===== src/rtl/fpga_config_ctrl_if.sv =====
// Configuration word stream between a bitstream source and the FPGA config controller.
// The source drives the word and its valid flag; the controller answers with ready.
interface fpga_config_ctrl_if;
    logic        cfg_valid_i;
    logic [17:0] cfg_data_i;
    logic        cfg_ready_o;

    modport master (
        output cfg_valid_i,
        output cfg_data_i,
        input  cfg_ready_o
    );

    modport slave (
        input  cfg_valid_i,
        input  cfg_data_i,
        output cfg_ready_o
    );
endinterface


===== src/rtl/fpga_config_ctrl.sv =====
// Loads one LUT truth table plus sync/carry mux selects into each logic cell in turn, then
// verifies an XOR checksum and enables the fabric flip-flops only if the checksum matched.
module fpga_config_ctrl #(
    parameter int NUM_CELLS = 8,
    parameter int IDX_W     = $clog2(NUM_CELLS)
) (
    input  logic                 clk_i,
    input  logic                 reset_i,
    input  logic                 start_i,
    fpga_config_ctrl_if.slave    cfg,
    output logic [15:0]          config_lut_o,
    output logic [NUM_CELLS-1:0] config_lut_we_o,
    output logic [NUM_CELLS-1:0] mux_sync_o,
    output logic [NUM_CELLS-1:0] mux_carry_o,
    output logic                 fabric_en_o,
    output logic                 busy_o,
    output logic                 done_o,
    output logic                 err_o
);

    typedef enum logic [2:0] {
        S_IDLE,
        S_LOAD,
        S_WRITE,
        S_CHECK,
        S_DONE,
        S_ERROR
    } state_t;

    localparam logic [IDX_W-1:0] LAST_IDX = IDX_W'(NUM_CELLS - 1);

    state_t               r_state;
    state_t               w_next;
    logic [IDX_W-1:0]     r_idx;
    logic [15:0]          r_csum;
    logic [15:0]          r_lut;
    logic [1:0]           r_hold_mux;
    logic [NUM_CELLS-1:0] r_we;
    logic [NUM_CELLS-1:0] r_mux_sync;
    logic [NUM_CELLS-1:0] r_mux_carry;
    logic                 r_fabric_en;
    logic                 r_busy;
    logic                 r_done;
    logic                 r_err;

    logic                 w_ready;
    logic                 w_hs;
    logic                 w_last;
    logic                 w_start_ok;
    logic                 w_csum_ok;
    logic [NUM_CELLS-1:0] w_we_onehot;

    // Ready is a pure state decode, so it never depends combinationally on cfg_valid_i.
    assign w_ready     = (r_state == S_LOAD) || (r_state == S_CHECK);
    assign w_hs        = cfg.cfg_valid_i && w_ready;
    assign w_last      = (r_idx == LAST_IDX);
    assign w_start_ok  = start_i && ((r_state == S_IDLE) || (r_state == S_DONE) || (r_state == S_ERROR));
    assign w_csum_ok   = (cfg.cfg_data_i[15:0] == r_csum);
    assign w_we_onehot = NUM_CELLS'(1) << r_idx;

    // NOTE: sequential state uses non-blocking assignments so every flop samples pre-edge values.
    always_ff @(posedge clk_i or posedge reset_i) begin
        if (reset_i) begin
            r_state <= S_IDLE;
        end else begin
            r_state <= w_next;
        end
    end

    // NOTE: w_next gets its default before the case so no path leaves it unassigned (no latch).
    always_comb begin
        w_next = r_state;
        case (r_state)
            S_IDLE, S_DONE, S_ERROR: begin
                if (start_i) begin
                    w_next = S_LOAD;
                end
            end
            S_LOAD: begin
                if (w_hs) begin
                    w_next = S_WRITE;
                end
            end
            S_WRITE: begin
                w_next = w_last ? S_CHECK : S_LOAD;
            end
            S_CHECK: begin
                if (w_hs) begin
                    w_next = w_csum_ok ? S_DONE : S_ERROR;
                end
            end
            default: begin
                w_next = S_IDLE;
            end
        endcase
    end

    // Status flags and the write strobe are registered from the next state so they line up
    // exactly with the state they describe while having no input-to-output path.
    always_ff @(posedge clk_i or posedge reset_i) begin
        if (reset_i) begin
            r_busy      <= 1'b0;
            r_done      <= 1'b0;
            r_err       <= 1'b0;
            r_fabric_en <= 1'b0;
            r_we        <= '0;
        end else begin
            r_busy      <= (w_next == S_LOAD) || (w_next == S_WRITE) || (w_next == S_CHECK);
            r_done      <= (w_next == S_DONE);
            r_err       <= (w_next == S_ERROR);
            r_fabric_en <= (w_next == S_DONE);
            r_we        <= (w_next == S_WRITE) ? w_we_onehot : '0;
        end
    end

    // The LUT bus register doubles as the holding register, so it keeps the last written table.
    always_ff @(posedge clk_i or posedge reset_i) begin
        if (reset_i) begin
            r_lut       <= '0;
            r_hold_mux  <= '0;
            r_idx       <= '0;
            r_csum      <= '0;
            r_mux_sync  <= '0;
            r_mux_carry <= '0;
        end else begin
            if (w_start_ok) begin
                r_idx  <= '0;
                r_csum <= '0;
            end
            if ((r_state == S_LOAD) && w_hs) begin
                r_lut      <= cfg.cfg_data_i[15:0];
                r_hold_mux <= cfg.cfg_data_i[17:16];
            end
            if (r_state == S_WRITE) begin
                r_mux_sync[r_idx]  <= r_hold_mux[1];
                r_mux_carry[r_idx] <= r_hold_mux[0];
                r_csum             <= r_csum ^ r_lut;
                if (!w_last) begin
                    r_idx <= r_idx + 1'b1;
                end
            end
        end
    end

    assign cfg.cfg_ready_o = w_ready;
    assign config_lut_o    = r_lut;
    assign config_lut_we_o = r_we;
    assign mux_sync_o      = r_mux_sync;
    assign mux_carry_o     = r_mux_carry;
    assign fabric_en_o     = r_fabric_en;
    assign busy_o          = r_busy;
    assign done_o          = r_done;
    assign err_o           = r_err;

endmodule


===== src/flat_wrapper.sv =====
// flat-port wrapper written by rule: the top's interface ports become plain ports
module fpga_config_ctrl_flat 
#(
    parameter int NUM_CELLS = 8,
    parameter int IDX_W     = $clog2(NUM_CELLS)
)
  (clk_i, reset_i, start_i, config_lut_o, config_lut_we_o, mux_sync_o, mux_carry_o, fabric_en_o, busy_o, done_o, err_o, cfg_cfg_valid_i, cfg_cfg_data_i, cfg_cfg_ready_o);
  fpga_config_ctrl_if cfg_i ();
  input  logic clk_i;
  input  logic reset_i;
  input  logic start_i;
  output logic [15:0] config_lut_o;
  output logic [NUM_CELLS-1:0] config_lut_we_o;
  output logic [NUM_CELLS-1:0] mux_sync_o;
  output logic [NUM_CELLS-1:0] mux_carry_o;
  output logic fabric_en_o;
  output logic busy_o;
  output logic done_o;
  output logic err_o;
  input wire logic [$bits(cfg_i.cfg_valid_i)-1:0] cfg_cfg_valid_i;
  input wire logic [$bits(cfg_i.cfg_data_i)-1:0] cfg_cfg_data_i;
  output wire logic [$bits(cfg_i.cfg_ready_o)-1:0] cfg_cfg_ready_o;
  assign cfg_i.cfg_valid_i = cfg_cfg_valid_i;
  assign cfg_i.cfg_data_i = cfg_cfg_data_i;
  assign cfg_cfg_ready_o = cfg_i.cfg_ready_o;
  fpga_config_ctrl #(.NUM_CELLS(NUM_CELLS), .IDX_W(IDX_W)) u_core (.clk_i(clk_i), .reset_i(reset_i), .start_i(start_i), .cfg(cfg_i), .config_lut_o(config_lut_o), .config_lut_we_o(config_lut_we_o), .mux_sync_o(mux_sync_o), .mux_carry_o(mux_carry_o), .fabric_en_o(fabric_en_o), .busy_o(busy_o), .done_o(done_o), .err_o(err_o));
endmodule

===== config.mk =====
export PLATFORM = asap7
export DESIGN_NAME = fpga_config_ctrl_flat
export DESIGN_NICKNAME = d
export VERILOG_FILES = /design/src/rtl/fpga_config_ctrl_if.sv /design/src/rtl/fpga_config_ctrl.sv /design/src/flat_wrapper.sv
export SDC_FILE = /design/constraint.sdc
export NUM_CORES = 1
export LEC_CHECK = 0
export BUFFER_PORTS_ARGS = -buffer_cell BUFx2_ASAP7_75t_R
export CAP_MARGIN = 15
export CORE_ASPECT_RATIO = 2
export CORE_UTILIZATION = 45
export CORNER = TC
export CTS_BUF_LIST = BUFx16f_ASAP7_75t_R
export DETAILED_ROUTE_END_ITERATION = 10
export PLACE_DENSITY = 0.65
export SKIP_LAST_GASP = 1
export SYNTH_ARGS = -nofsm -noshare
export SYNTH_HDL_FRONTEND = slang
export SYNTH_SLANG_ARGS = --single-unit

===== constraint.sdc =====
# times in ps, capacitances in fF
create_clock -name clk_i -period 480 [get_ports clk_i]
set_input_delay 120 -clock clk_i [delete_from_list [all_inputs] [get_ports clk_i]]
set_output_delay 120 -clock clk_i [all_outputs]
set_load 5 [all_outputs]

# After elaboration in Yosys (flattened, before gate mapping)
# Index checks and enable logic that the tools add are counted.
[totals]
regBits = 67
in_bits = 22
output_inout_bits = 45
elab_cells = 56
[classes]
add_sub_neg = 1
order_cmp = 2
n_eq_ne = 12
shift = 1
mux = 16
bitwise = 1
reduce_logical = 12
[ops]
columns = ["operator", "n"]
rows = [
  ["2-to-1 mux 16 bit", 2],
  ["2-to-1 mux 3 bit", 6],
  ["bitwise mux 8 bit", 2],
  ["== test 16 bit", 1],
  ["bitwise XOR 16 bit", 1],
  ["== test 3 bit, second input constant", 5],
  ["== test 3 x 2 -> 1 bit, second input constant", 4],
  ["one-hot mux 3 bit (4 select lines)", 1],
  ["2-to-1 mux 8 bit", 1],
  ["left shift 1 x 3 -> 8 bit, first input constant", 1],
  ["== test 3 x 1 -> 1 bit, second input constant", 2],
  ["logical OR 1 bit", 5],
  ["logical AND 1 bit", 4],
  ["< comparator 3 x 4 -> 1 bit, second input constant", 1],
  ["adder 3 x 1 -> 3 bit, second input constant", 1],
  ["demux 1 bit (select 3 bit)", 1],
  [">= comparator 3 x 1 -> 1 bit, second input constant", 1],
  ["logical NOT 3 bit", 1],
  ["OR reduction 3 bit", 1],
  ["2-to-1 mux 1 bit", 2],
  ["2-to-1 mux 2 bit", 1],
  ["nonzero test 2 bit", 1],
]

# Depth between registers and ports, before layout
# Gate-level depths: netlist of run 1.
[logic_depth]
word_depth = 8
depth_mapped = 8
depth_no_buf = 7

# Worst setup path before layout of run 1
# OpenSTA, ideal clock, no wires.
[synth_path]
kind = "input -> register"
startpoint = "input cfg_cfg_data_i[7]"
endpoint = "register u_core.r_fabric_en, in the netlist u_core.fabric_en_o"
setup_ps = 27.4
arrival_time_ps = 268.1
required_ps = 452.6
slack_ps = 184.6
stages = 5
path_buffers = 0
cell_sequence = "XNOR2x1 -> OR4x1 -> OR5x1 -> OR3x1 -> AOI211x1"
[synth_between]
elab_chain_cells = 5
[synth_rtl]
columns = ["element", "line", "rtl"]
rows = [
  ["start: declaration", "flat_wrapper.sv:21", "input wire logic [$bits(cfg_i.cfg_data_i)-1:0] cfg_cfg_data_i;"],
  ["== test 16 bit", "fpga_config_ctrl.sv:58", "assign w_csum_ok = (cfg.cfg_data_i[15:0] == r_csum);"],
  ["2-to-1 mux 1 bit", "fpga_config_ctrl.sv:89", "w_next = w_csum_ok ? S_DONE : S_ERROR;"],
  ["2-to-1 mux 3 bit", "fpga_config_ctrl.sv:88", "if (w_hs) begin"],
  ["one-hot mux 3 bit (4 select lines)", "fpga_config_ctrl.sv:73", "case (r_state)"],
  ["== test 3 bit", "fpga_config_ctrl.sv:111", "r_fabric_en <= (w_next == S_DONE);"],
  ["end signal: assignment", "fpga_config_ctrl.sv:111", ""],
  ["end: declaration", "fpga_config_ctrl.sv:41", "logic r_fabric_en;"],
]
# No other way between the ends.
# A chain may end at the register's enable or synchronous reset.

# Worst setup path in the final report of run 1
[layout_path]
startpoint = "register u_core.r_state[2]"
endpoint = "output cfg_cfg_ready_o"
[layout_between]
elab_chain_cells = 2
[layout_rtl]
columns = ["element", "line", "rtl"]
rows = [
  ["start: declaration", "fpga_config_ctrl.sv:32", "state_t r_state;"],
  ["start signal: assignment", "fpga_config_ctrl.sv:66", "r_state <= w_next;"],
  ["== test 3 x 1 -> 1 bit / == test 3 x 2 -> 1 bit (equally long branches)", "fpga_config_ctrl.sv:54", "assign w_ready = (r_state == S_LOAD) || (r_state == S_CHECK);"],
  ["logical OR 1 bit (*)", "fpga_config_ctrl.sv:54", ""],
  ["end: declaration", "flat_wrapper.sv:22", "output wire logic [$bits(cfg_i.cfg_ready_o)-1:0] cfg_cfg_ready_o;"],
]
# Every way passes the cells marked *; elsewhere a longest branch is shown, timed or not.

==> results of run 1 <==
[routing by layer]
layer,vias to the layer above,GRT usage,part of all wire
M7,-,0,0
M2,1828,0.156,0.40
M3,145,0.139,0.49
M4,38,0.0269,0.079
M6,0,0,0
M5,0,0.0250,0.036
M1,1245,-,-
[sequential cells by signal, summed over array words and instances, names as in the netlist]
name	flops
u_core.err_o	1
u_core.r_hold_mux	2
u_core.fabric_en_o	1
u_core.config_lut_we_o	8
u_core.busy_o	1
u_core.r_state	3
u_core.config_lut_o	16
u_core.mux_sync_o	8
u_core.r_idx	3
u_core.mux_carry_o	8
u_core.r_csum	16
[final timing paths]
path / end / slack [ps] / depth (start not counted)
worst min register to register: u_core.mux_carry_o[0]$_DFFE_PP0P_ / 69 / 2
worst max-delay path: cfg_cfg_ready_o / 157 / 3
max in group asynchronous: u_core.mux_sync_o[1]$_DFFE_PP0P_ / 302 / 3
worst min-delay path: u_core.mux_carry_o[0]$_DFFE_PP0P_ / 69 / 2
worst max register to register: u_core.r_csum[13]$_DFFE_PP0P_ / 190 / 5
min in group asynchronous: u_core.config_lut_o[8]$_DFFE_PP0P_ / 132 / 3
[worst max-delay path: stages (launching register included)]
cell,delay [ps]
DFFASRHQNx1,78
NAND2x2,31
INVx2,17
BUFx2,31
[cell usage after synthesis, types with 2 or more instances]
cell type / count
DFFASRHQNx1: 67
INVx1: 54
OA21x2: 52
NAND2x1: 29
AO21x1: 24
OAI21x1: 16
XNOR2x2: 13
BUFx2: 10
OR3x1: 10
NOR2x1: 7
AND3x1: 6
OR4x1: 5
AND2x2: 4
BUFx3: 4
XNOR2x1: 4
AND4x1: 3
OR2x2: 3
AOI211x1: 2
AOI21x1: 2
BUFx6f: 2
[logic make-up (layout without fill, tap and decap cells)]
group / Yosys count / count (layout) / share of synthesized area
compound gates: 100 / 100 / 0.213
buf+inv: 72 / 142 / 0.0791
simple gates: 70 / 70 / 0.130
flops: 67 / 67 / 0.520
xor+xnor: 17 / 17 / 0.0570
other cells: 1 / 67 / 0.000895
[cell type report]
class	instances	area, um2
clock inverter	6	0.335
clock buffer	9	2.89
inverter	56	2.51
multi-input combinational	187	19.6
fill	632	44.3
sequential	67	25.4
tie	67	2.93
timing repair buffer	71	5.25
tap	108	3.15
[report_power, final]
| part | leakage, uW | switching, uW | internal (uW) |
|---|---|---|---|
| Sequential | 0.0113 | 76.2 | 250 |
| Combinational | 0.0247 | 222 | 196 |
| Clock | 0.00489 | 71.7 | 131 |
| Total | 0.0409 | 370 | 577 |
[metrics by stage]
step / instances / setup slack (ps) / util / power [uW] / hold WS, ps
after detailed placement: 556 / 153 / 0.553 / 749 / 70.2
final: 571 / 157 / 0.584 / 947 / 69.4
after CTS: 571 / 156 / 0.584 / 953 / 70.2
after global placement: 556 / 153 / 0.553 / 745 / 70.0
after floorplan: 393 / 185 / - / 680 / 69.0
after global routing: 571 / 150 / 0.584 / 982 / 72.0
==> flow_summary.toml, run 1 <==
[cts]
cts_sinks = 67
cts_hold_buf = 0
path_clk_slew_ps = 10
cts_setup_buffers = 0
tritoncts = "built"
root_buffer = "BUFx16f"
cts_buffers = 9
ctsResizeCount = 0
ctsHtreeMaxLevel = 3
clock_latency_ps = 48
clk_path_buf_depth = 2

[finish]
area_delta_synth_final_pct = 26.9
design_area_um2 = 62.0
layout_common_cells = "DFFASRHQNx1, TIEHIx1, BUFx2"
n_antenna_cell = 0
layout.nets = 481
drive_gt1_frac = 0.352

[floorplan]
die_w_um = 9.37
ios = 67
start_util = 0.460
core_area_um2 = 106
fp.dieArea_um2 = 157
num_rows = 54
die_y_um = 16.7

[drt]
m2Wirelength_um = 339
routed_wl_um = 858
drt-wirelength-per-cell_um = 1.50
ant_nets = 0
drtIter0Drc = 31
drcViolationCount = 0
wl_m3_um = 418
drt_first_pass_iters = 2
via_per_inst = 5.70
vias = 3256
wl_m4_um = 68

[setup_path]
startpoint = "u_core.r_state[2]$_DFF_PP0_"
crit_fanout = 5
setup.worst_path.start_class = "register"
cp.arrival_ps = 203
critPathCaptureType = "output port"
crit_type = "reg2out"
worstPathRequired_ps = 360
r2r-start = "u_core.r_state[1]$_DFF_PP0_"

[global_routing]
grt_pass1_wl_um = 1420
grt_remaining_overflow = 0
grt_pass1_vias = 3017
grt_max_degree = 68
track_usage = 0.0703

[timing]
period_share = 0.673
fmax_mhz = 3100
maxSlewViolCount = 0
fin_crit_ps = 323
hold_violations = 0
max_slew_margin = 0.381
setup_viol = 0
rsz0062_at_grt = "false"
worst_slew_pin_slew_ps = 198
skew_ps = 5.71
fin_tns_setup_ps = 0

[synthesis]
ys_ff_latch = 67
synth_area_leaders = "DFFASRHQNx1, OA21x2, NAND2x1, INVx1, AO21x1"
ys_warn_count = 1
syn_area_um2 = 48.9
seq_area_frac_synth = 0.520
avgSynthCellArea_um2 = 0.149
synth-async-reset-ratio = 1.00
ys.flop_type = "DFFASRHQNx1"
netlist.area_leader.share = 0.520
synth_top_area_cell = "DFFASRHQNx1"
postSynthCellCount = 327
ys_types = 30

[place]
placed_area_um2 = 58.8
port_buffers = 66
gp_congestion = 0.513
hpwl_um = 621

[job]
cap_violations = 0

[power_and_ir_drop]
power_density_mw_per_mm2 = 15300
peakVddDrop_mv = 3.80
p_leak_uw = 0.0409

[hold_path]
hold_class = "reg2reg"
hp-start = "u_core.r_hold_mux[0]$_DFFE_PP0P_"

[run_status]
status = "finished, final reports clean"
Power figures use the tool's default switching activity.
==> inputs of run 2 (changes only) <==
--- a/config.mk
+++ b/config.mk
@@ -12,7 +12,7 @@
 export CORNER = TC
 export CTS_BUF_LIST = BUFx16f_ASAP7_75t_R
 export DETAILED_ROUTE_END_ITERATION = 10
-export PLACE_DENSITY = 0.65
+export PLACE_DENSITY = 0.67
 export SKIP_LAST_GASP = 1
 export SYNTH_ARGS = -nofsm -noshare
 export SYNTH_HDL_FRONTEND = slang
==> constraint.sdc (replaced) <==
# times in ps, capacitances in fF
create_clock -name clk_i -period 275 [get_ports clk_i]
set_input_delay 68.75 -clock clk_i [delete_from_list [all_inputs] [get_ports clk_i]]
set_output_delay 68.75 -clock clk_i [all_outputs]
set_load 5 [all_outputs]
==> run 2 against run 1 <==
Compared with the run above: critical path type unchanged; combinational power rose by 85%; highest routed layer unchanged; utilization rose by 1.1 points; non-clock buffer count rose by 11; worst hold slack got worse by 23 ps; clock-buffer cell count did not move; sequential share of layout area fell by 0.74 points.
==> flow_summary.toml, run 2 (same netlist as run 1, synthesis figures left out) <==
[cts]
path_clk_slew_ps = 11
cts_buffers = 9
clk_path_buf_depth = 2
cts_hold_buf = 0
root_buffer = "BUFx16f"
clock_latency_ps = 48
ctsHtreeMaxLevel = 3
tritoncts = "built"
cts_sinks = 67

[place]
gp_congestion = 0.504
dp_slack_ps = -3.16
numPlacedInstances = 565
hpwl_um = 633
port_buffers = 66

[setup_path]
crit_type = "reg2out"
critPathCaptureType = "output port"
worstPathRequired_ps = 206
crit_fanout = 5
cp.arrival_ps = 198
r2r-start = "u_core.r_csum[9]$_DFFE_PP0P_"
setup.worst_path.start_class = "register"
startpoint = "u_core.r_state[0]$_DFF_PP0_"
ff2ff_setup_slack_ps = 12

[finish]
area_delta_synth_final_pct = 29.2
layout_common_cells = "DFFASRHQNx1, TIEHIx1, BUFx2"
layout.area.seq_um2 = 25.4
final_core_util = 0.594
n_fill_cell = 605
final_cells = 583
layout.nets = 492
n_antenna_cell = 0
drive_gt1_frac = 0.371
multi_input_area_um2 = 19.6

[job]
cap_violations = 0

[floorplan]
start_util = 0.460
num_rows = 54
fp.dieArea_um2 = 157
die_y_um = 16.7
die_w_um = 9.37
core_area_um2 = 106
ios = 67

[global_routing]
grt_util_m4 = 0.0253
grtUsagem3 = 0.139
grt_remaining_overflow = 0
grt_pass1_wl_um = 1410
track_usage = 0.0712
top_usage_layer = "M2"
grt_pass1_vias = 3064
grt_max_degree = 68
grt_use_m2 = 0.154

[hold_path]
hp-start = "cfg_cfg_data_i[3]"
hold_class = "in2reg"

[drt]
routed_wl_um = 876
vias = 3359
ant_nets = 0
drt-wirelength-per-cell_um = 1.50
via_per_inst = 5.76
drtIter0Drc = 67
drcViolationCount = 0
drt_first_pass_iters = 2

[timing]
hold_violations = 0
fmax_mhz = 3750
post-route-worst-setup-slack_ps = 8.00
setup_viol = 0
rsz0062_at_grt = "false"
worst_slew_pin_slew_ps = 105
period_share = 0.971
max_slew_margin = 0.673
fin_tns_setup_ps = 0
skew_ps = 5.33
maxSlewViolCount = 0
fin_crit_ps = 267

[power_and_ir_drop]
power_density_mw_per_mm2 = 26800
p_leak_uw = 0.0427
peakVddDrop_mv = 5.37

[run_status]
status = "finished, final reports clean"
[run 2: area by class of cell]
cell class | instances | area share
Sequential cell | 67 | 0.402
Clock inverter | 7 | 0.00693
Tap cell | 108 | 0.0499
Multi-Input combinational cell | 187 | 0.310
Clock buffer | 9 | 0.0457
Tie cell | 67 | 0.0464
Inverter | 56 | 0.0397
Timing Repair Buffer | 82 | 0.0995
[run 2: metal layers]
layer  vias up  wire [um]
M2        1891        331
M4          37         68
M3         164        436
M7           -          0
M5           0         39
M6           0          0
M1        1267          -
[run 2: path summary, 6_finish.rpt]
check	endpoint	depth (start not counted)
setup reg to reg	u_core.fabric_en_o$_DFF_PP0_	5
hold reg to reg	u_core.mux_carry_o[0]$_DFFE_PP0P_	2
setup / recovery	cfg_cfg_ready_o	4
min in group asynchronous	u_core.config_lut_o[3]$_DFFE_PP0P_	3
hold / removal	u_core.config_lut_o[3]$_DFFE_PP0P_	2
max in group asynchronous	u_core.config_lut_we_o[0]$_DFF_PP0_	3
[run 2: worst max-delay path, cell delays in order (launching register included)]
cell and delay [ps]:
DFFASRHQNx1 72, INVx3 19, NAND2x2 15, INVx2 16
BUFx3 26
[run 2: through the flow]
stage | area, um2 | hold WS (ps) | power (uW)
final | 63.2 | 46.9 | 1690
after global routing | 63.2 | 45.8 | 1750
after CTS | 63.1 | 45.6 | 1700
after detailed placement | 59.6 | 70.1 | 1330
after global placement | 59.6 | 70.1 | 1320
after floorplan | 51.8 | 69.0 | 1190
[run 2: what timing repair did]
| action | CTS | global route |
|---|---|---|
| setup buffers | 1 | 1 |
| endpoints found under the setup margin | 1 | 1 |
| resized for setup | 0 | 1 |
| cloned | 0 | 0 |
[run 2: report_power, final]
group,switching (uW),total (uW),internal [uW]
clock,130,361,231
combinational,408,774,365
sequential,122,558,436
==> inputs of run 3 (changes only) <==
--- a/config.mk
+++ b/config.mk
@@ -7,7 +7,7 @@
 export LEC_CHECK = 0
 export BUFFER_PORTS_ARGS = -buffer_cell BUFx2_ASAP7_75t_R
 export CAP_MARGIN = 15
-export CORE_ASPECT_RATIO = 2
+export CORE_ASPECT_RATIO = 0.9
 export CORE_UTILIZATION = 45
 export CORNER = TC
 export CTS_BUF_LIST = BUFx16f_ASAP7_75t_R
==> run 3 against run 2 <==
Compared with the run above: via count fell by 0.98%; total power rose by 1.6%; global-route usage rose by 0.52 points; clock power rose by 5.8%; final cell count fell by 6.2%; die area fell by 1.6%; non-clock buffer count did not move; clock skew fell by 1.2 ps; wire length rose by 6.4%; utilization fell by 0.38 points; maximum frequency fell by 1.0%; critical path type unchanged; largest power group unchanged.
==> flow_summary.toml, run 3 (same netlist as run 1, synthesis figures left out) <==
[run_status]
status = "finished, final reports clean"

[power_and_ir_drop]
p_int_uw = 1040
comb_power_share = 0.452
p_leak_uw = 0.0433
peakVddDrop_mv = 11.0
clock_power_share = 0.222
switching_power_uw = 680
swShare = 0.395
seq_power_share = 0.326
power_density_mw_per_mm2 = 27500

[finish]
area_delta_synth_final_pct = 28.1
layout.area.seq_um2 = 25.4
drive_gt1_frac = 0.373
final_cells = 547
n_fill_cell = 566
final_core_util = 0.590
n_antenna_cell = 0
layout.nets = 492
multi_input_area_um2 = 19.6
layout_common_cells = "DFFASRHQNx1, TIEHIx1, BUFx2"

[setup_path]
cp.arrival_ps = 201
cp_slowest_cell = "DFFASRHQNx1"
critPathCaptureType = "output port"
crit_buf_inv = 3
crit_type = "reg2out"
setup.worst_path.start_class = "register"
cp_slowest_stage_delay_ps = 72
worstPathRequired_ps = 206
crit_fanout = 5
crit_chain = "INVx3, NAND2x2, INVx2, BUFx2"
crit_family = "flip-flops"

[timing]
fin_crit_ps = 270
setup_viol = 0
fmax_mhz = 3710
hold_violations = 0
post-route-worst-setup-slack_ps = 5.24
worst_slew_pin_slew_ps = 192
period_share = 0.981
fin_tns_setup_ps = 0
skew_ps = 4.14
max_slew_margin = 0.399
maxSlewViolCount = 0
worst_hold_slack_ps = 42.2

[drt]
drt_first_pass_iters = 3
vias = 3326
drcViolationCount = 0
drtIter0Drc = 65
drt-wirelength-per-cell_um = 1.70
routed_wl_um = 932
via_per_inst = 6.08
ant_nets = 0

[cts]
root_buffer = "BUFx16f"
cts_hold_buf = 0
ctsHtreeMaxLevel = 3
clk_path_buf_depth = 2
cts_sinks = 67
clock_latency_ps = 47
path_clk_slew_ps = 11
cts_buffers = 9
tritoncts = "built"
ctsResizeCount = 0

[place]
numPlacedInstances = 529
dp_slack_ps = -0.716
gp_congestion = 0.527
hpwl_um = 667
port_buffers = 66

[floorplan]
fp.dieArea_um2 = 154
die_w_um = 13.0
die_y_um = 11.9
start_util = 0.461
num_rows = 36
core_area_um2 = 106
ios = 67

[global_routing]
grt_max_degree = 68
grt_pass1_wl_um = 1490
grt_remaining_overflow = 0
grt_pass1_vias = 3099
track_usage = 0.0765

[job]
cap_violations = 0

[hold_path]
hold_class = "in2async"
run 3: cell count changes in the layout (fill, tap and decap cells not counted), sizes merged:
| cell | change |
|---|---|
| CKINVDC | +1 |
| INV | -1 |
run 3: cell type report:
type | count | area share
clock buffers | 9 | 0.0461
clock inverters | 7 | 0.0133
inverters | 56 | 0.0401
multi-input cells | 187 | 0.313
flip-flops and latches | 67 | 0.406
well taps | 72 | 0.0335
tie cells | 67 | 0.0468
repair buffers | 82 | 0.102
run 3: path summary, 6_finish.rpt:
| check | cells past startpoint | startpoint | slack [ps] | to |
|---|---|---|---|---|
| max reg2reg | 5 | u_core.r_csum[2]$_DFFE_PP0P_ | 11 | u_core.fabric_en_o$_DFF_PP0_ |
| min | 3 | reset_i | 42 | u_core.config_lut_o[6]$_DFFE_PP0P_ |
| max | 4 | u_core.r_state[0]$_DFF_PP0_ | 5 | cfg_cfg_ready_o |
| min reg2reg | 2 | u_core.r_hold_mux[1]$_DFFE_PP0P_ | 67 | u_core.mux_sync_o[0]$_DFFE_PP0P_ |
| max in group asynchronous | 3 | reset_i | 163 | u_core.r_idx[0]$_DFF_PP0_ |
| min in group clk_i | 2 | cfg_cfg_data_i[13] | 48 | u_core.config_lut_o[13]$_DFFE_PP0P_ |
run 3: power groups by stage:
stage,clock network (uW),logic (uW),registers (uW)
CTS,385,779,562
floorplan,0,639,548
finish,382,778,561
detailed placement,0,772,566
global route,395,811,571
global placement,0,764,564
run 3: through the flow:
| step | total power, uW | cell area [um2] |
|---|---|---|
| after floorplan | 1190 | 51.8 |
| after global placement | 1330 | 58.7 |
| after detailed placement | 1340 | 58.7 |
| after CTS | 1720 | 62.5 |
| after global routing | 1780 | 62.6 |
| final | 1720 | 62.6 |
run 3: worst register-to-register path, stage by stage, from the launching register on:
cell and delay [ps]:
DFFASRHQNx1 70, XNOR2x1 29, OR4x1 40, OR5x1 48, OR3x1 35, AOI211x1 17
run 3: repair_timing:
action,4_1_cts,5_1_grt
pin swaps,0,0
setup endpoints to repair,1,1
endpoints found under the hold margin,0,0
setup buffers,1,1
run 3: layer usage:
| layer | track usage | routed length, um | vias to the layer above |
|---|---|---|---|
| M6 | 0 | 0 | 0 |
| M5 | 0.0303 | 40 | 0 |
| M3 | 0.145 | 451 | 174 |
| M2 | 0.174 | 353 | 1840 |
| M7 | 0 | 0 | - |
| M1 | - | - | 1271 |
| M4 | 0.0287 | 85 | 41 |
